$ cat config.mk
export PLATFORM = ihp-sg13g2
export DESIGN_NAME = fpu_add_issue
export DESIGN_NICKNAME = d
export VERILOG_FILES = /design/src/rtl/fpu_add_pkg.sv /design/src/rtl/fpu_add_classify.sv /design/src/rtl/fpu_add_issue.sv
export SDC_FILE = /design/constraint.sdc
export NUM_CORES = 1
export LEC_CHECK = 0
export BUFFER_PORTS_ARGS = -buffer_cell sg13g2_buf_1
export CAP_MARGIN = 25
export CELL_PAD_IN_SITES_DETAIL_PLACEMENT = 1
export CELL_PAD_IN_SITES_GLOBAL_PLACEMENT = 2
export CORE_MARGIN = 20
export CORE_UTILIZATION = 28
export DETAILED_ROUTE_END_ITERATION = 6
export PLACE_DENSITY_LB_ADDON = 0.1
export SLEW_MARGIN = 20
export SYNTH_ARGS = -nofsm -noshare
export SYNTH_HDL_FRONTEND = slang
export SYNTH_SLANG_ARGS = --single-unit
$ cat constraint.sdc
create_clock -name clk -period 1.05 [get_ports clk]
set_clock_uncertainty 0.15 [all_clocks]
set_input_delay 0 -clock clk [delete_from_list [all_inputs] [get_ports clk]]
set_output_delay 0 -clock clk [all_outputs]
set_load 0.1 [all_outputs]
$ cat src/rtl/fpu_add_pkg.sv
// ---------------------------------------------------------------------------
// fpu_add_pkg
// Shared types and constants for the single-precision FP add issue stage:
// sequencer states, rounding-mode encodings, binary32 field widths, the
// canonical quiet NaN, operand classes and fflags bit positions.
// ---------------------------------------------------------------------------
package fpu_add_pkg;

   typedef enum logic [1:0] {
      ST_IDLE  = 2'd0,
      ST_ISSUE = 2'd1,
      ST_WAIT  = 2'd2,
      ST_RESP  = 2'd3
   } state_t;

   // Rounding-mode encodings; 5 and 6 are reserved, 7 selects the CSR value.
   localparam logic [2:0] RM_RNE = 3'd0;
   localparam logic [2:0] RM_RTZ = 3'd1;
   localparam logic [2:0] RM_RDN = 3'd2;
   localparam logic [2:0] RM_RUP = 3'd3;
   localparam logic [2:0] RM_RMM = 3'd4;
   localparam logic [2:0] RM_DYN = 3'd7;

   localparam int EXP_W  = 8;
   localparam int MANT_W = 23;
   localparam int FP_W   = 1 + EXP_W + MANT_W;

   localparam logic [FP_W-1:0] QNAN = 32'h7FC0_0000;

   // fflags = {NV, DZ, OF, UF, NX}
   localparam int FFLAG_W  = 5;
   localparam int FFLAG_NV = 4;
   localparam int FFLAG_DZ = 3;
   localparam int FFLAG_OF = 2;
   localparam int FFLAG_UF = 1;
   localparam int FFLAG_NX = 0;

   // Operand classes produced by fpu_add_classify (subnormals are FINITE).
   typedef enum logic [2:0] {
      CLS_FINITE = 3'd0,
      CLS_ZERO   = 3'd1,
      CLS_INF    = 3'd2,
      CLS_SNAN   = 3'd3,
      CLS_QNAN   = 3'd4
   } fp_class_t;

   function automatic logic [2:0] rm_resolve(input logic [2:0] rm, input logic [2:0] dyn);
      return (rm == RM_DYN) ? dyn : rm;
   endfunction

   function automatic logic rm_is_legal(input logic [2:0] rm);
      return rm <= RM_RMM;
   endfunction

endpackage

$ cat src/rtl/fpu_add_classify.sv
// ---------------------------------------------------------------------------
// fpu_add_classify
// Purely combinational classification of one binary32 operand.
//   op   in  32 : operand
//   sign out 1  : sign bit
//   cls  out 3  : fp_class_t code (FINITE, ZERO, INF, SNAN, QNAN)
// ---------------------------------------------------------------------------
module fpu_add_classify
   import fpu_add_pkg::*;
(
   input  logic [FP_W-1:0] op,
   output logic            sign,
   output logic [2:0]      cls
);

   logic [EXP_W-1:0]  exp_f;
   logic [MANT_W-1:0] mant_f;

   assign sign   = op[FP_W-1];
   assign exp_f  = op[FP_W-2:MANT_W];
   assign mant_f = op[MANT_W-1:0];

   always_comb begin
      // NOTE: default assigned first so every path drives cls and no latch is inferred.
      cls = CLS_FINITE;
      if (exp_f == '1) begin
         if (mant_f == '0)
            cls = CLS_INF;
         else if (mant_f[MANT_W-1])
            cls = CLS_QNAN;
         else
            cls = CLS_SNAN;
      end else if (exp_f == '0 && mant_f == '0) begin
         cls = CLS_ZERO;
      end
   end

endmodule

$ cat src/rtl/fpu_add_issue.sv
// ---------------------------------------------------------------------------
// fpu_add_issue
// Request sequencer in front of the binary32 adder. Accepts FADD/FSUB over
// valid/ready, resolves the dynamic rounding mode, folds FSUB into a sign
// flip of B, computes NV, fires a one-cycle add_req and holds the adder's
// result in a response register until writeback takes it.
//   clk, rst_n                     : clock, async active-low reset
//   req_valid/req_ready            : request handshake
//   req_op, req_rm, req_a, req_b,
//   req_tag, frm                   : request payload, CSR rounding mode
//   add_req, add_rm, add_a, add_b  : adder request (add_b has effective sign)
//   add_valid, add_out             : adder result, one cycle after add_req
//   rsp_valid/rsp_ready            : response handshake
//   rsp_result, rsp_tag,
//   rsp_fflags, rsp_illegal        : response payload
//   protocol_err                   : sticky, add_valid seen outside WAIT
// ---------------------------------------------------------------------------
module fpu_add_issue
   import fpu_add_pkg::*;
#(
   parameter int FP_SIZE = 32,
   parameter int TAG_W   = 5
)(
   input  logic               clk,
   input  logic               rst_n,
   input  logic               req_valid,
   output logic               req_ready,
   input  logic               req_op,
   input  logic [2:0]         req_rm,
   input  logic [FP_SIZE-1:0] req_a,
   input  logic [FP_SIZE-1:0] req_b,
   input  logic [TAG_W-1:0]   req_tag,
   input  logic [2:0]         frm,
   output logic               add_req,
   output logic [2:0]         add_rm,
   output logic [FP_SIZE-1:0] add_a,
   output logic [FP_SIZE-1:0] add_b,
   input  logic               add_valid,
   input  logic [FP_SIZE-1:0] add_out,
   output logic               rsp_valid,
   input  logic               rsp_ready,
   output logic [FP_SIZE-1:0] rsp_result,
   output logic [TAG_W-1:0]   rsp_tag,
   output logic [4:0]         rsp_fflags,
   output logic               rsp_illegal,
   output logic               protocol_err
);

   state_t             state_q, state_d;
   logic [FP_SIZE-1:0] a_q, b_q, result_q, b_eff;
   logic [2:0]         rm_q, rm_res;
   logic [TAG_W-1:0]   tag_q;
   logic               nv_q, illegal_q, perr_q;
   logic               rm_ok, accept, nv_calc;
   logic               sign_a, sign_b;
   logic [2:0]         cls_a, cls_b;

   // FSUB becomes an add of -B; classification and NV use this effective B.
   assign b_eff     = req_b ^ {req_op, {(FP_SIZE-1){1'b0}}};
   assign rm_res    = rm_resolve(req_rm, frm);
   assign rm_ok     = rm_is_legal(rm_res);
   assign req_ready = (state_q == ST_IDLE) || (state_q == ST_RESP && rsp_ready);
   assign accept    = req_valid && req_ready;

   fpu_add_classify u_cls_a (.op(req_a), .sign(sign_a), .cls(cls_a));
   fpu_add_classify u_cls_b (.op(b_eff), .sign(sign_b), .cls(cls_b));

   assign nv_calc = (cls_a == CLS_SNAN) || (cls_b == CLS_SNAN) ||
                    (cls_a == CLS_INF && cls_b == CLS_INF && sign_a != sign_b);

   // An illegal rm skips the adder and lands straight in RESP; leaving RESP
   // with a new accept avoids an idle bubble.
   always_comb begin
      state_d = state_q;
      if (accept) begin
         state_d = rm_ok ? ST_ISSUE : ST_RESP;
      end else begin
         case (state_q)
            ST_ISSUE: state_d = ST_WAIT;
            ST_WAIT:  if (add_valid) state_d = ST_RESP;
            ST_RESP:  if (rsp_ready) state_d = ST_IDLE;
            default:  state_d = state_q;
         endcase
      end
   end

   always_ff @(posedge clk or negedge rst_n) begin
      if (!rst_n)
         state_q <= ST_IDLE;
      else
         // NOTE: non-blocking so every register samples pre-edge values.
         state_q <= state_d;
   end

   always_ff @(posedge clk or negedge rst_n) begin
      if (!rst_n) begin
         // NOTE: data registers are reset as well, so add_* and rsp_* read 0 out of reset.
         a_q       <= '0;
         b_q       <= '0;
         rm_q      <= RM_RNE;
         tag_q     <= '0;
         nv_q      <= 1'b0;
         illegal_q <= 1'b0;
         result_q  <= '0;
         perr_q    <= 1'b0;
      end else begin
         if (accept) begin
            a_q       <= req_a;
            b_q       <= b_eff;
            // Keep add_rm a legal encoding even when the request is rejected.
            rm_q      <= rm_ok ? rm_res : RM_RNE;
            tag_q     <= req_tag;
            nv_q      <= rm_ok && nv_calc;
            illegal_q <= !rm_ok;
            if (!rm_ok)
               result_q <= '0;
         end
         if (state_q == ST_WAIT && add_valid)
            result_q <= add_out;
         if (add_valid && state_q != ST_WAIT)
            perr_q <= 1'b1;
      end
   end

   assign add_req      = (state_q == ST_ISSUE);
   assign add_a        = a_q;
   assign add_b        = b_q;
   assign add_rm       = rm_q;
   assign rsp_valid    = (state_q == ST_RESP);
   assign rsp_result   = result_q;
   assign rsp_tag      = tag_q;
   assign rsp_illegal  = illegal_q;
   assign protocol_err = perr_q;

   always_comb begin
      rsp_fflags           = '0;
      rsp_fflags[FFLAG_NV] = nv_q;
   end

endmodule

$ cat ihp-sg13g2_excerpts/config.mk
# Excerpt of ihp-sg13g2/config.mk
# The design's config.mk overrides what is set with ?=.
export DONT_USE_CELLS += \
sg13g2_lgcp_1 \
sg13g2_sighold \
sg13g2_slgcp_1 \
sg13g2_dfrbp_2
export IO_PLACER_V ?= Metal2
export IO_PLACER_H ?= Metal3
export CORE_MARGIN ?= 17.5
export PLACE_DENSITY ?= 0.65
export MIN_ROUTING_LAYER    ?= Metal2
export MAX_ROUTING_LAYER    ?= Metal5
$ cat ihp-sg13g2_excerpts/tech.lef
# Excerpt of ihp-sg13g2/lef/sg13g2_tech.lef
LAYER Metal2
  TYPE ROUTING ;
  DIRECTION VERTICAL ;
  PITCH 0.48 ;
  WIDTH 0.20 ;
END Metal2
LAYER Metal3
  TYPE ROUTING ;
  DIRECTION HORIZONTAL ;
  PITCH 0.42 ;
  WIDTH 0.20 ;
END Metal3
LAYER Metal4
  TYPE ROUTING ;
  DIRECTION VERTICAL ;
  PITCH 0.48 ;
  WIDTH 0.20 ;
END Metal4
LAYER Metal5
  TYPE ROUTING ;
  DIRECTION HORIZONTAL ;
  PITCH 0.42 ;
  WIDTH 0.20 ;
END Metal5
# Excerpt of ihp-sg13g2/lef/sg13g2_stdcell.lef
SITE CoreSite
  CLASS CORE ;
  SIZE 0.48 BY 3.78 ;
END CoreSite
$ cat ihp-sg13g2_excerpts/setRC.tcl
# Excerpt of ihp-sg13g2/setRC.tcl
# kohm/um and pF/um, for estimates until the routed wires are extracted.
set_layer_rc -layer Metal2 -resistance 2.53519E-03 -capacitance 1.69121E-04
set_layer_rc -layer Metal3 -resistance 1.54329E-03 -capacitance 1.82832E-04
set_layer_rc -layer Metal4 -resistance 6.31424E-04 -capacitance 1.66454E-04
set_layer_rc -layer Metal5 -resistance 6.84051E-04 -capacitance 8.57431E-05
set_wire_rc -signal -resistance 2.07259E-03 -capacitance 1.73072E-04
set_wire_rc -clock -resistance 2.48603E-03 -capacitance 1.44812E-04
$ cat ihp-sg13g2_excerpts/cells.lib
/* Parts of the Liberty data used for synthesis and timing (excerpt, values as in the source). It
   holds, for a selection of cell families, the type with the most instances after synthesis of run
   1. It also covers part of the worst setup path after layout of run 1. Delay tables are given for
   some arcs of that path. Of an arc's conditions, only those that set its delay on the path are
   kept. Other cells, attributes and tables are omitted. */
/* ihp-sg13g2/lib/sg13g2_stdcell_typ_1p20V_25C.lib */
library (sg13g2_stdcell_typ_1p20V_25C) {
  delay_model : table_lookup;
  capacitive_load_unit (1,pf);
  leakage_power_unit : "1pW";
  time_unit : "1ns";
  voltage_unit : "1V";
  input_threshold_pct_fall : 50;
  input_threshold_pct_rise : 50;
  nom_temperature : 25;
  nom_voltage : 1.2;
  output_threshold_pct_fall : 50;
  output_threshold_pct_rise : 50;
  slew_lower_threshold_pct_fall : 20;
  slew_lower_threshold_pct_rise : 20;
  slew_upper_threshold_pct_fall : 80;
  slew_upper_threshold_pct_rise : 80;
  operating_conditions (sg13g2_stdcell_typ_1p20V_25C) {
    process : 1;
    temperature : 25;
    voltage : 1.2;
  }
  lu_table_template (TIMING_DELAY_7x7ds1) {
    variable_1 : input_net_transition;
    variable_2 : total_output_net_capacitance;
  }
  cell (sg13g2_buf_8) {
    area : 23.5872;
    pin (X) {
      direction : "output";
      function : "A";
      timing () {
        related_pin : "A";
        timing_sense : positive_unate;
        timing_type : combinational;
        cell_fall (TIMING_DELAY_7x7ds1) {
          index_1 ("0.0186, 0.0966, 0.174, 0.3294, 0.6408, 1.263, 2.5074");
          index_2 ("0.001, 0.1872, 0.312, 0.5184, 0.864, 1.44, 2.4");
          values ( \
            "0.0630408, 0.128584, 0.164302, 0.222447, 0.319423, 0.480942, 0.749679", \
            "0.100198, 0.166951, 0.202729, 0.260967, 0.357986, 0.519298, 0.787991", \
            "0.124937, 0.193854, 0.229647, 0.287936, 0.384826, 0.546217, 0.814808", \
            "0.160674, 0.234479, 0.270332, 0.328381, 0.425315, 0.58644, 0.855168", \
            "0.209615, 0.292884, 0.329405, 0.386781, 0.483137, 0.643491, 0.912004", \
            "0.270826, 0.368124, 0.405768, 0.465241, 0.5607, 0.720198, 0.98756", \
            "0.347584, 0.465706, 0.509064, 0.569767, 0.666411, 0.82741, 1.09411" \
          );
        }
      }
    }
    pin (A) {
      direction : "input";
      capacitance : 0.00856578;
    }
  }
  cell (sg13g2_dfrbpq_1) {
    area : 48.9888;
    cell_leakage_power : 510.516;
    pin (Q) {
      direction : "output";
      function : "IQ";
    }
    pin (CLK) {
      direction : "input";
      capacitance : 0.00276968;
    }
    pin (D) {
      direction : "input";
      capacitance : 0.00141962;
    }
    pin (RESET_B) {
      direction : "input";
      capacitance : 0.00508666;
    }
    ff (IQ,IQN) {
      clear : "RESET_B'";
      clocked_on : "CLK";
      next_state : "D";
    }
  }
  cell (sg13g2_mux2_1) {
    area : 18.144;
    cell_leakage_power : 246.339;
    pin (X) {
      direction : "output";
      function : "(!S*A0)+(S*A1)";
      timing () {
        related_pin : "S";
        timing_sense : negative_unate;
        timing_type : combinational;
        when : "(A0 * !A1)";
        cell_rise (TIMING_DELAY_7x7ds1) {
          index_1 ("0.0186, 0.0966, 0.174, 0.3294, 0.6408, 1.263, 2.5074");
          index_2 ("0.001, 0.0234, 0.039, 0.0648, 0.108, 0.18, 0.3");
          values ( \
            "0.115562, 0.184804, 0.228487, 0.300162, 0.420002, 0.619189, 0.950864", \
            "0.148863, 0.218209, 0.261906, 0.333675, 0.453421, 0.652689, 0.984593", \
            "0.169573, 0.238893, 0.282511, 0.354227, 0.473924, 0.673092, 1.00505", \
            "0.198968, 0.268352, 0.312032, 0.383808, 0.503451, 0.702602, 1.03451", \
            "0.239616, 0.309238, 0.352924, 0.424786, 0.544443, 0.743686, 1.07545", \
            "0.291374, 0.361519, 0.405289, 0.477068, 0.596893, 0.796155, 1.12786", \
            "0.354329, 0.426147, 0.46997, 0.541779, 0.661602, 0.861093, 1.19323" \
          );
        }
      }
    }
    pin (A0) {
      direction : "input";
      capacitance : 0.00278055;
    }
    pin (A1) {
      direction : "input";
      capacitance : 0.00288461;
    }
    pin (S) {
      direction : "input";
      capacitance : 0.00505031;
    }
  }
  cell (sg13g2_nand2_1) {
    area : 7.2576;
    cell_leakage_power : 81.2456;
    pin (Y) {
      direction : "output";
      function : "!(A*B)";
    }
    pin (A) {
      direction : "input";
      capacitance : 0.00288593;
    }
    pin (B) {
      direction : "input";
      capacitance : 0.00297812;
    }
  }
  cell (sg13g2_nand2_2) {
    area : 10.8864;
    pin (Y) {
      direction : "output";
      function : "!(A*B)";
      timing () {
        related_pin : "A";
        timing_sense : negative_unate;
        timing_type : combinational;
        cell_fall (TIMING_DELAY_7x7ds1) {
          index_1 ("0.0186, 0.0966, 0.174, 0.3294, 0.6408, 1.263, 2.5074");
          index_2 ("0.001, 0.0468, 0.078, 0.1296, 0.216, 0.36, 0.6");
          values ( \
            "0.027759, 0.128487, 0.194985, 0.3049, 0.488909, 0.795165, 1.30555", \
            "0.0486642, 0.169885, 0.237191, 0.347275, 0.531201, 0.837848, 1.34838", \
            "0.0604594, 0.205843, 0.277278, 0.388975, 0.572965, 0.879277, 1.39052", \
            "0.0763355, 0.262417, 0.345925, 0.467489, 0.655471, 0.962134, 1.4726", \
            "0.099341, 0.346731, 0.452737, 0.598365, 0.809961, 1.12933, 1.64114", \
            "0.131764, 0.467953, 0.607116, 0.796369, 1.05556, 1.42464, 1.97195", \
            "0.178595, 0.631576, 0.82412, 1.07624, 1.41814, 1.88283, 2.53313" \
          );
        }
      }
    }
    pin (A) {
      direction : "input";
      capacitance : 0.00559162;
    }
    pin (B) {
      direction : "input";
      capacitance : 0.00571313;
    }
  }
}
[After elaboration in Yosys (flattened, before gate mapping)]
Cells that the tools add are included.
Operators by class
  add/subtract/negate cells: 0
  multiply operators: 0
  divide/modulo/power cells: 0
  $lt $le $gt $ge: 1
  equal/unequal tests: 15
  shift operators: 0
  multiplexer cells: 18
  bitwise logic cells: 1
  reduce and logical (&&, ||, !) cells: 22
Operator list (count)
  32-bit two-way mux: 3
  23-bit zero test: 2
  32-bit XOR: 1
  3-bit two-way mux: 8
  8-bit == test (second input constant): 2
  8-bit zero test: 2
  3-bit by 2-bit == test with 1-bit output (second input constant): 4
  1-bit logical AND: 9
  2-bit two-way mux: 4
  2-bit case mux with 3 select lines: 1
  2-bit == test (second input constant): 2
  4-bit nonzero test: 1
  3-bit == test (second input constant): 1
  3-bit less-or-equal comparator (second input constant): 1
  1-bit logical OR: 3
  3-bit by 1-bit != test with 1-bit output (second input constant): 1
  3-bit != test (second input constant): 1
  3-bit AND reduction: 1
  2-bit by 1-bit == test with 1-bit output (second input constant): 1
  2-bit zero test: 1
  1-bit two-way mux: 2
  2-bit by 1-bit != test with 1-bit output (second input constant): 1
  2-bit != test (second input constant): 1
  2-bit AND reduction: 1
  3 further kinds: 3
Storage, ports and cells
  flip-flop bits (word level): 109
  bits in latches: 0
  bits in writable memories: 0
  bits in read-only memories: 0
  input bits: 113
  output and inout port bits: 114
  logic and storage cells: 66
  memories: 0

[Depth between registers and ports, before layout]
Gate-level depths: netlist of run 1.
  depth in word-level cells: 10
  gate-level depth with buffers: 8
  mapped depth without buffers: 5

[Hierarchy]
A second synthesis of run 1 with hierarchy kept.
Second synthesis, totals
  cell total of the unflattened synthesis: 387
  area, all modules: 8620.2 um^2
Modules (own cells, without submodules)
  fpu_add_issue: times used 1, cells each 349, area each 8119.4 um^2, sequential area each 5339.8 um^2
  fpu_add_classify: times used 2, cells each 19, area each 250.4 um^2, sequential area each 0.0 um^2

[Worst setup path before layout of run 1]
Ideal clock, no wire load.
  path type: register to register
  start: reg state_q[0]
  end: reg a_q[28] (netlist: add_a[28])
  setup time: 0.126 ns
  data arrival time: 1.525 ns
  required time: 0.774 ns
  setup slack: -0.751 ns
  stages on the path, launching flop included: 8
  buffers on the path: 3
  clock period less this slack: 1.801 ns
  path through: dfrbpq_1 > nor2b_2 > a21oi_2 > nand2_1 > buf_2 > buf_8 > buf_4 > mux2_1
On the way
  cells in the longest elaborated chain, start to end: 4
  elaborated cells on any way between the ends: 5
  classes of those cells: eq/ne (1); reduce/logical (4)
Ends and longest elaborated chain
  start, declared: RTL line fpu_add_issue.sv:49  | state_t state_q, state_d;
  start signal, assigned: RTL line fpu_add_issue.sv:92  | state_q <= state_d;
  2-bit == test: RTL line fpu_add_issue.sv:62  | assign req_ready = (state_q == ST_IDLE) || (state_q == ST_RESP && rsp_ready);
  1-bit logical AND: RTL line fpu_add_issue.sv:62
  1-bit logical OR (*): RTL line fpu_add_issue.sv:62
  net req_ready: RTL line fpu_add_issue.sv:27  | output logic req_ready,
  1-bit logical AND (*): RTL line fpu_add_issue.sv:63  | assign accept = req_valid && req_ready;
  end signal, assigned: RTL line fpu_add_issue.sv:108  | a_q <= req_a;
  end, declared: RTL line fpu_add_issue.sv:50  | logic [FP_SIZE-1:0] a_q, b_q, result_q, b_eff;
The timed path passes the listed nets; every way through them passes the cells marked *.
A chain may end at the register's enable or synchronous reset.

[Worst setup path after layout of run 1]
  start: reg state_q[0]
  end: reg b_q[16] (netlist: add_b[16])
On the way
  cells in the longest elaborated chain, start to end: 4
  elaborated cells on any way between the ends: 5
  classes of those cells: eq/ne (1); reduce/logical (4)
Ends and longest elaborated chain
  2-bit == test: RTL line fpu_add_issue.sv:62
  1-bit logical AND: RTL line fpu_add_issue.sv:62
  1-bit logical OR (*): RTL line fpu_add_issue.sv:62
  1-bit logical AND (*): RTL line fpu_add_issue.sv:63
  end signal, assigned: RTL line fpu_add_issue.sv:99  | b_q <= '0;
  end signal, assigned: RTL line fpu_add_issue.sv:109  | b_q <= b_eff;
  end, declared: RTL line fpu_add_issue.sv:50
Mark *: on every way between the ends. The rest lies on a longest branch, timed or not.

[Cells and area after synthesis of run 1, for the excerpt's cell types]
Cells by type
  dfrbpq_1: count 109, area of all instances 5339.8 um^2
  nand2_1: count 78, area of all instances 566.1 um^2
  mux2_1: count 67, area of all instances 1215.6 um^2
  buf_8: count 5, area of all instances 117.9 um^2
  nand2_2: count 1, area of all instances 10.9 um^2
  types not in the excerpt (22): count 116, area of all instances 1097.7 um^2
  all cells: count 376, area of all instances 8348.0 um^2

[Slew, load and delay along the final worst setup path of run 1]
With extracted wires. A load is pins plus wire; the timer also models wire resistance, so a delay can differ from the table's value at that load.
Launch
  path type: register to register
  clock arrival at the launching flip-flop: 0.2994 ns
Arc by arc
  dfrbpq_2: arc CLK to Q, edge in and out rise to fall, input wire delay 0.0000 ns, input slew 0.0301 ns, fanout 3, load capacitance 0.0140 pF, arc delay 0.1900 ns, arrival at the output 0.4894 ns
  nor2b_2: arc B_N to Y, edge in and out fall to fall, input wire delay 0.0001 ns, input slew 0.0345 ns, fanout 2, load capacitance 0.0106 pF, arc delay 0.0901 ns, arrival at the output 0.5795 ns
  a21oi_2: arc B1 to Y, edge in and out fall to rise, input wire delay 0.0001 ns, input slew 0.0336 ns, fanout 3, load capacitance 0.0109 pF, arc delay 0.0752 ns, arrival at the output 0.6549 ns
  buf_2: arc A to X, edge in and out rise to rise, input wire delay 0.0000 ns, input slew 0.0705 ns, fanout 2, load capacitance 0.0141 pF, arc delay 0.1012 ns, arrival at the output 0.7561 ns
  nand2_2: arc A to Y, edge in and out rise to fall, input wire delay 0.0001 ns, input slew 0.0408 ns, fanout 2, load capacitance 0.0198 pF, arc delay 0.0773 ns, arrival at the output 0.8336 ns
  buf_8: arc A to X, edge in and out fall to fall, input wire delay 0.0002 ns, input slew 0.0733 ns, fanout 2, load capacitance 0.0413 pF, arc delay 0.1033 ns, arrival at the output 0.9370 ns
  buf_16: arc A to X, edge in and out fall to fall, input wire delay 0.0006 ns, input slew 0.0315 ns, fanout 7, load capacitance 0.1078 pF, arc delay 0.0875 ns, arrival at the output 1.0252 ns
  buf_16: arc A to X, edge in and out fall to fall, input wire delay 0.0019 ns, input slew 0.0354 ns, fanout 7, load capacitance 0.0472 pF, arc delay 0.0791 ns, arrival at the output 1.1062 ns
  mux2_1: arc S to X, edge in and out fall to rise, input wire delay 0.0009 ns, input slew 0.0249 ns, fanout 1, load capacitance 0.0041 pF, arc delay 0.1278 ns, arrival at the output 1.2350 ns
At the end point
  data arrival time: 1.2350 ns
  required time: 1.0821 ns
  setup slack: -0.1529 ns

==> results of run 1 <==
==> where the power goes <==
part	switching, W	internal (W)	total (W)
logic	0.00922	0.00409	0.0133
clock network	0.00122	0.00242	0.00364
registers	0.000712	0.00847	0.00918
total	0.0112	0.0150	0.0261
==> logic make-up (layout without fill, tap and decap cells) <==
kind of cell,Yosys count,in the layout
AND/OR/NAND/NOR,123,123
AO/OA/AOI/OAI,45,45
other,1,4
flip-flops,109,109
buffers and inverters,29,505
multiplexers,67,67
XOR/XNOR,2,2
==> through the flow <==
stage          setup TNS, ps  hold slack [ps]  utilization [%]  cells
2_1_floorplan         -65680            -54.5                -    379
3_3_place_gp           -7870             9.14             39.6    702
3_5_place_dp          -13960             13.3             39.6    702
4_1_cts               -10230             -124             51.0    855
5_1_grt               -18850            -97.0             51.4    855
6_report              -13300            -96.3             51.4    855
==> worst min-delay path, stage by stage <==
cell,delay [ps]
buf_1,70
nand2_2,70
buf_1,70
nor2_1,60
nor3_1,50
==> worst max-delay path by stage <==
stage,startpoint,to,slack [ps]
6_report,state_q[0],add_b[16],-150
5_1_grt,state_q[0],add_b[6],-210
4_1_cts,state_q[0],rsp_result[11],-150
3_5_place_dp,state_q[1],rsp_result[18],-180
3_3_place_gp,req_a[27],nv_q,-140
2_1_floorplan,state_q[0],add_a[28],-660
==> per-layer routing <==
layer   vias up  global-route usage (%)  part of all wire, %
Metal1     2343                       -                    -
Metal2     2046                    19.7                   56
Metal3       13                    11.5                   43
Metal4        0                  0.0592                 0.38
Metal5        -                       0                    0
==> cells in the final DEF, fill, tap and decap left out, types with 2 or more instances in the layout <==
master	instances
buf_4	4
inv_1	7
nor4_1	16
xnor2_1	2
nand2_2	2
nand2_1	77
dfrbpq_1	107
o21ai_1	40
tielo	4
dfrbpq_2	2
buf_2	126
dlygate4sd3_1	110
nor2b_2	2
a21o_1	2
buf_16	37
buf_8	20
nand3_1	3
nand4_1	5
and4_1	3
nor3_1	3
buf_1	201
and2_2	2
mux2_1	67
nor2_1	5
==> timing repair <==
item                                    CTS  global route
pin swaps                                13            11
hold endpoints to repair                111             1
setup buffers                            13             6
endpoints found under the setup margin  109           118
resized for setup                        39            12
==> registers in the layout, indices dropped and copies added, names as in the netlist <==
| register | count |
|---|---|
| add_a | 32 |
| add_b | 32 |
| rsp_result | 32 |
| rsp_tag | 5 |
| add_rm | 3 |
| state_q | 2 |
| nv_q | 1 |
| protocol_err | 1 |
| rsp_illegal | 1 |
==> area by class of cell <==
class | count | share of cell area (%)
Sequential cell | 109 | 36.3
Clock inverter | 3 | 0.111
Tie cell | 4 | 0.197
Clock buffer | 29 | 5.68
Inverter | 4 | 0.148
Multi-Input combinational cell | 237 | 18.4
Timing Repair Buffer | 469 | 39.2
==> flow_summary.ini, run 1 <==
[grt]
grt_pass1_wl_um = 38100
grt_max_degree = 17
grt_pass1_vias = 5147
grt_antenna_before_repair = 0
grt_overflow = 0
grt_usage_pct = 7.58

[die]
die_y_um = 213
tapCellCount = 0
die_area_um2 = 45200
core_um2 = 28700
num_rows = 44
start_util_pct = 29.1
pin_count = 227
die_w_um = 213

[route]
drt_pass1_iterations = 4
metal4_length_um = 97
wl_metal3_um = 11200
wirelength_metal2_um = 14500
num_vias = 4402
finalWirelength_um = 25700
wire_per_inst_um = 30.1
drt.antenna.violating_nets = 0
drc_errors = 0
drtIter0Drc = 106
avgViaCountPerCell = 5.15

[timing]
fmax_mhz = 831
relSlewSlack_pct = 89.0
fin_ws_ps = -153
setup_viol = 107
tightestPinTransition_ps = 276
post-route-period-util_pct = 115
drv_fanout = 1
finalCriticalPeriod_ps = 1200
hold_slack_ps = -96.3
hold_viol_final = 1
slew_viol_final = 0
rsz0062_at_grt = true

[yosys]
synth_seq_cells = 109
yosysSeqAreaShare_pct = 64.0
synth_top_cell_area_share_pct = 64.0
ys_top_cells_by_area = dfrbpq_1, mux2_1, nand2_1
synth_area_leader_cell = dfrbpq_1
synth_comb_area_leader = multiplexers
synth-compound-area-share_pct = 5.06
synth_xor_area_share_pct = 0.348
synthMuxAreaShare_pct = 14.6
synth_cells = 376
syn_avg_cell_area_um2 = 22.2
synthSimpleGateAreaFrac_pct = 12.3
synth_flop_cell = dfrbpq_1
netlist_area_um2 = 8350
synth_common_cells = dfrbpq_1, nand2_1, mux2_1, o21ai_1, nor4_1
synth_warnings = 1
yosysMostFrequentCell = dfrbpq_1
synth.distinct_cells = 27

[run]
max_cap_viol_count = 0

[outcome]
status = complete, but fails checks
violations = hold timing, fanout limit, setup timing

[worst_setup_path]
cp-start-kind = flip-flop
path_depth = 8
critical_path.top_delay_family = buffers and inverters
worstSetupEndpointType = flip-flop
cp_data_required_time_ps = 1080
critPathMaxFanout = 7
worst_path_largest_cell_delay_ps = 190
critPathBufInv = 4
rr_worst_depth = 8
r2r_slack_ps = -150
crit_chain = nor2b_2 > a21oi_2 > buf_2 > nand2_2 > buf_8 > buf_16 > buf_16 > mux2_1
r2r_end = add_b[16]
crit_path_top_delay_cell = dfrbpq_2
rr_startpoint = state_q[0]
worst-setup-path-type = reg2reg
cp_common_cell = buf_16
worstPathArrival_ps = 1240

[layout]
design_area_um2 = 14700
multi_input_area_um2 = 2710
insertedDiodeCount = 0
regArea_um2 = 5340
fin_nets = 955
fill_cells = 1830
areaGrowthSynthToFinish_pct = 76.5
layout-drive-gt1-share_pct = 23.0

[clock_network]
cts_buffers = 17
h-tree-depth = 4
cts.sinks = 109
worstSkewPairLatency_ps = 300
cts_tree = done
clk_path_buf_depth = 2
clkTransAtPathRegs_ps = 30
holdBufCountCts = 110
root_buffer = buf_8

[hold_path]
hp-start = rsp_ready
hold_depth = 5
whs_endpoint = state_q[0]
hold_class = in2reg

[place]
port_buffers = 222
dp_hpwl_um = 19800
postPlaceCellArea_um2 = 11300
dpl_worst_slack_ps = -182
routabilityCongestion = 0.583

[pwr]
p_leak_nw = 943
power_density_nw_per_um2 = 1770
vdd_drop_max_uv = 35200
power.total_w = 0.0261
No activity file was read; power rests on OpenSTA's default activity.
==> run 2, diff against run 1 <==
Settings changed: CORE_UTILIZATION 28 to 31.
Clock period 1.05 ns to 1.25 ns, I/O delays scaled along.
==> flow_summary.ini, run 2 (synthesized netlist as in run 1, its figures left out) <==
[clock_network]
worstSkewPairLatency_ps = 300
clkTransAtPathRegs_ps = 30
cts.sinks = 109
clk_path_buf_depth = 2
root_buffer = buf_8
cts_buffers = 17
h-tree-depth = 4
cts_tree = done

[timing]
fmax_mhz = 838
post-route-period-util_pct = 95.4
drv_fanout = 1
setup_viol = 0
finalCriticalPeriod_ps = 1190
relSlewSlack_pct = 81.7
tns_ps = 0
hold_viol_final = 0
slew_viol_final = 0
tightestPinTransition_ps = 459
rsz0062_at_grt = true

[place]
dp_hpwl_um = 19200
postPlaceCellArea_um2 = 10500
port_buffers = 222
routabilityCongestion = 0.578

[worst_setup_path]
cp_data_required_time_ps = 1280
worst-setup-path-type = in2reg
rr_worst_depth = 7
worstSetupEndpointType = flip-flop
critPathMaxFanout = 8
worstPathArrival_ps = 1220
rr_startpoint = state_q[0]
cp-start-kind = primary input
r2r_end = rsp_result[17]
r2r_slack_ps = 60

[route]
num_vias = 4144
drc_errors = 0
avgViaCountPerCell = 5.26
wire_per_inst_um = 31.6
drt.antenna.violating_nets = 0
finalWirelength_um = 24900
drtIter0Drc = 135
drt_pass1_iterations = 4

[die]
tapCellCount = 0
die_y_um = 204
die_area_um2 = 41700
die_w_um = 204
num_rows = 42
start_util_pct = 32.1
core_um2 = 26000
pin_count = 227

[grt]
metal2_usage_pct = 20.0
grt_use_metal4_pct = 0
grt_antenna_before_repair = 0
grt_pass1_vias = 4875
grt_max_degree = 17
grt_pass1_wl_um = 37000
grt_most_used_layer = Metal2
grt_usage_pct = 7.95
grtUsagemetal3_pct = 12.6
grt_overflow = 0

[pwr]
p_leak_nw = 842
vdd_drop_max_uv = 12200
power_density_nw_per_um2 = 1540

[layout]
layout_commonest_cell = buf_1
layout-drive-gt1-share_pct = 9.77
design_area_um2 = 13300
insertedDiodeCount = 0
areaGrowthSynthToFinish_pct = 59.7
layout_common_cells = buf_1, dlygate4sd3_1, dfrbpq_1
fin_nets = 888

[run]
max_cap_viol_count = 0

[outcome]
status = complete, but fails checks
violations = fanout limit

[hold_path]
hold_class = in2async
-- run 2: changes by cell type in the layout (fill, tap and decap cells not counted), sizes merged --
cell         before  now
buf             388  318
dlygate4sd2       0    1
dlygate4sd3     110  112
-- run 2: through the flow --
| step | utilization (%) | hold WS [ps] | setup WS [ps] | std cells | total power (W) |
|---|---|---|---|---|---|
| 2_1_floorplan | - | -54.5 | -463 | 379 | 0.0155 |
| 3_3_place_gp | 40.2 | 8.64 | 9.03 | 640 | 0.0172 |
| 3_5_place_dp | 40.3 | 12.8 | -37.6 | 641 | 0.0173 |
| 4_1_cts | 50.7 | 50.7 | 2.10 | 786 | 0.0206 |
| 5_1_grt | 51.3 | 58.2 | -8.18 | 788 | 0.0213 |
| 6_report | 51.3 | 30.0 | 57.2 | 788 | 0.0205 |
-- run 2: final cells by class --
class	count	area, µm²
fillers	1639	12700
multi-input cells	237	2770
tie cells	4	29.0
clock inverters	3	16.3
repair buffers	402	4310
clock buffers	29	836
flip-flops and latches	109	5340
inverters	4	21.8
-- run 2: where the power goes --
group          switching [W]  internal, W
registers           0.000567      0.00711
logic                0.00757      0.00223
clock network        0.00101      0.00203
total                0.00915       0.0114
-- run 2: timing repair --
| item | 4_1_cts | 5_1_grt |
|---|---|---|
| gates resized for setup | 1 | 20 |
| hold endpoints to repair | 109 | 0 |
| endpoints found under the setup margin | 6 | 41 |
| pin swaps | 0 | 4 |
| setup buffers | 0 | 2 |
| hold buffers | 113 | 0 |
-- run 2: how the worst max path moves through the flow --
stage                     startpoint              to  slack [ps]  cells past startpoint
after floorplan           state_q[0]       add_a[28]        -460                      7
final                      req_rm[0]  rsp_result[17]          60                      8
after global routing      state_q[0]   rsp_result[7]          -8                      7
after CTS                  req_a[27]            nv_q           2                      7
after global placement      req_b[2]            nv_q           9                      6
after detailed placement  state_q[0]      rsp_tag[3]         -40                      6
-- run 2: per-layer routing --
metal,wire (µm),share of wire (%),vias up
Metal5,0,0,-
Metal4,131,0.53,0
Metal3,11100,45,21
Metal2,13600,55,1923
Metal1,-,-,2200
-- run 2: worst max-delay path, stage by stage --
cell	delay [ps]
dlygate4sd3_1	370
buf_1	120
and4_1	110
o21ai_1	140
and4_1	220
buf_8	110
buf_8	90
o21ai_1	70
==> run 3, diff against run 2 <==
Settings changed: PLACE_DENSITY_LB_ADDON 0.1 to 0.2.
==> flow_summary.ini, run 3 (synthesized netlist as in run 1, its figures left out) <==
[route]
wire_per_inst_um = 32.3
drc_errors = 0
drtIter0Drc = 159
drt_pass1_iterations = 5
finalWirelength_um = 25600
drt.antenna.violating_nets = 0
num_vias = 4268
avgViaCountPerCell = 5.38

[timing]
slew_viol_final = 0
relSlewSlack_pct = 81.5
hold_viol_final = 0
post-route-period-util_pct = 97.8
tightestPinTransition_ps = 464
hold_slack_ps = 43.8
fmax_mhz = 818
tns_ps = 0
drv_fanout = 1
setup_viol = 0
finalCriticalPeriod_ps = 1220
fin_ws_ps = 27.7
rsz0062_at_grt = true

[pwr]
combPwrFrac_pct = 47.9
power.switching_w = 0.00919
clkPwrFrac_pct = 14.7
vdd_drop_max_uv = 15200
p_seq_share_pct = 37.4
p_int_w = 0.0114
p_leak_nw = 834
switching_share_pct = 44.7
power_density_nw_per_um2 = 1540

[grt]
grt_max_degree = 17
grt_antenna_before_repair = 0
grt_usage_pct = 8.21
grt_overflow = 0
grt_pass1_wl_um = 37900
grt_pass1_vias = 4854

[layout]
fin_nets = 894
fill_cells = 1658
layout_commonest_cell = buf_1
layout-drive-gt1-share_pct = 9.45
insertedDiodeCount = 0
layout_common_cells = buf_1, dlygate4sd3_1, dfrbpq_1
areaGrowthSynthToFinish_pct = 60.2
design_area_um2 = 13400

[worst_setup_path]
worst-setup-path-type = reg2reg
worst_path_largest_cell_delay_ps = 210
cp_data_required_time_ps = 1280
cp-start-kind = flip-flop
critPathBufInv = 2
worstPathArrival_ps = 1250
crit_path_top_delay_cell = and4_2
rr_startpoint = state_q[0]
startpoint = state_q[0]
worstSetupEndpointType = flip-flop
critPathMaxFanout = 4
crit_chain = nor2b_2 > a21oi_2 > and2_1 > and4_2 > buf_8 > buf_2 > o21ai_1
critical_path.top_delay_family = simple AND/OR/NAND/NOR gates

[clock_network]
clk_path_buf_depth = 2
cts.sinks = 109
h-tree-depth = 4
cts_tree = done
cts_buffers = 17
worstSkewPairLatency_ps = 300
clkTransAtPathRegs_ps = 30
root_buffer = buf_8

[die]
die_w_um = 204
tapCellCount = 0
die_y_um = 204
num_rows = 42
core_um2 = 26000
start_util_pct = 32.1
die_area_um2 = 41700
pin_count = 227

[place]
dpl_worst_slack_ps = -48.1
routabilityCongestion = 0.577
postPlaceCellArea_um2 = 10400
dp_hpwl_um = 19200
port_buffers = 222

[outcome]
violations = fanout limit
status = complete, but fails checks

[hold_path]
hold_class = in2async

[run]
max_cap_viol_count = 0
==> run 3: final timing paths <==
path,end,slack [ps],cells past startpoint
max in group asynchronous,add_b[25],630,3
min in group clk,nv_q,60,6
hold / removal,rsp_tag[2],40,2
setup reg to reg,rsp_result[28],30,7
hold reg to reg,add_a[26],140,2
setup / recovery,rsp_result[28],30,7
==> run 3: what timing repair did <==
action	4_1_cts	5_1_grt
pin swaps	0	15
hold buffers	113	0
gates resized for setup	10	21
endpoints found under the hold margin	109	0
setup buffers	1	6
setup endpoints to repair	37	74
==> run 3: through the flow <==
stage          cells  power [W]  utilization (%)
2_1_floorplan    379     0.0155                -
3_3_place_gp     642     0.0171             40.0
3_5_place_dp     642     0.0173             40.0
4_1_cts          788     0.0206             50.6
5_1_grt          794     0.0214             51.5
6_report         794     0.0206             51.5
==> run 3: cell type report <==
type | instances | area (µm²) | share of cell area, %
tie cells | 4 | 29.0 | 0.217
clock buffers | 29 | 836 | 6.26
inverters | 4 | 21.8 | 0.163
repair buffers | 408 | 4340 | 32.5
clock inverters | 3 | 16.3 | 0.122
multi-input cells | 237 | 2780 | 20.8
flip-flops and latches | 109 | 5340 | 40.0
==> run 3: routing by layer <==
layer / track usage (%) / vias up / routed length, µm
Metal1: - / 2215 / -
Metal3: 12.4 / 38 / 11100
Metal2: 21.3 / 2015 / 14100
Metal5: 0 / - / 0
Metal4: 0.137 / 0 / 401
==> run 3: power by group through the flow <==
| stage | Clock (W) | Sequential, W | Combinational, W |
|---|---|---|---|
| floorplan | 0 | 0.0133 | 0.00222 |
| global placement | 0 | 0.00771 | 0.00944 |
| detailed placement | 0 | 0.00774 | 0.00951 |
| CTS | 0.00310 | 0.00772 | 0.00978 |
| global route | 0.00322 | 0.00786 | 0.0103 |
| finish | 0.00303 | 0.00770 | 0.00985 |
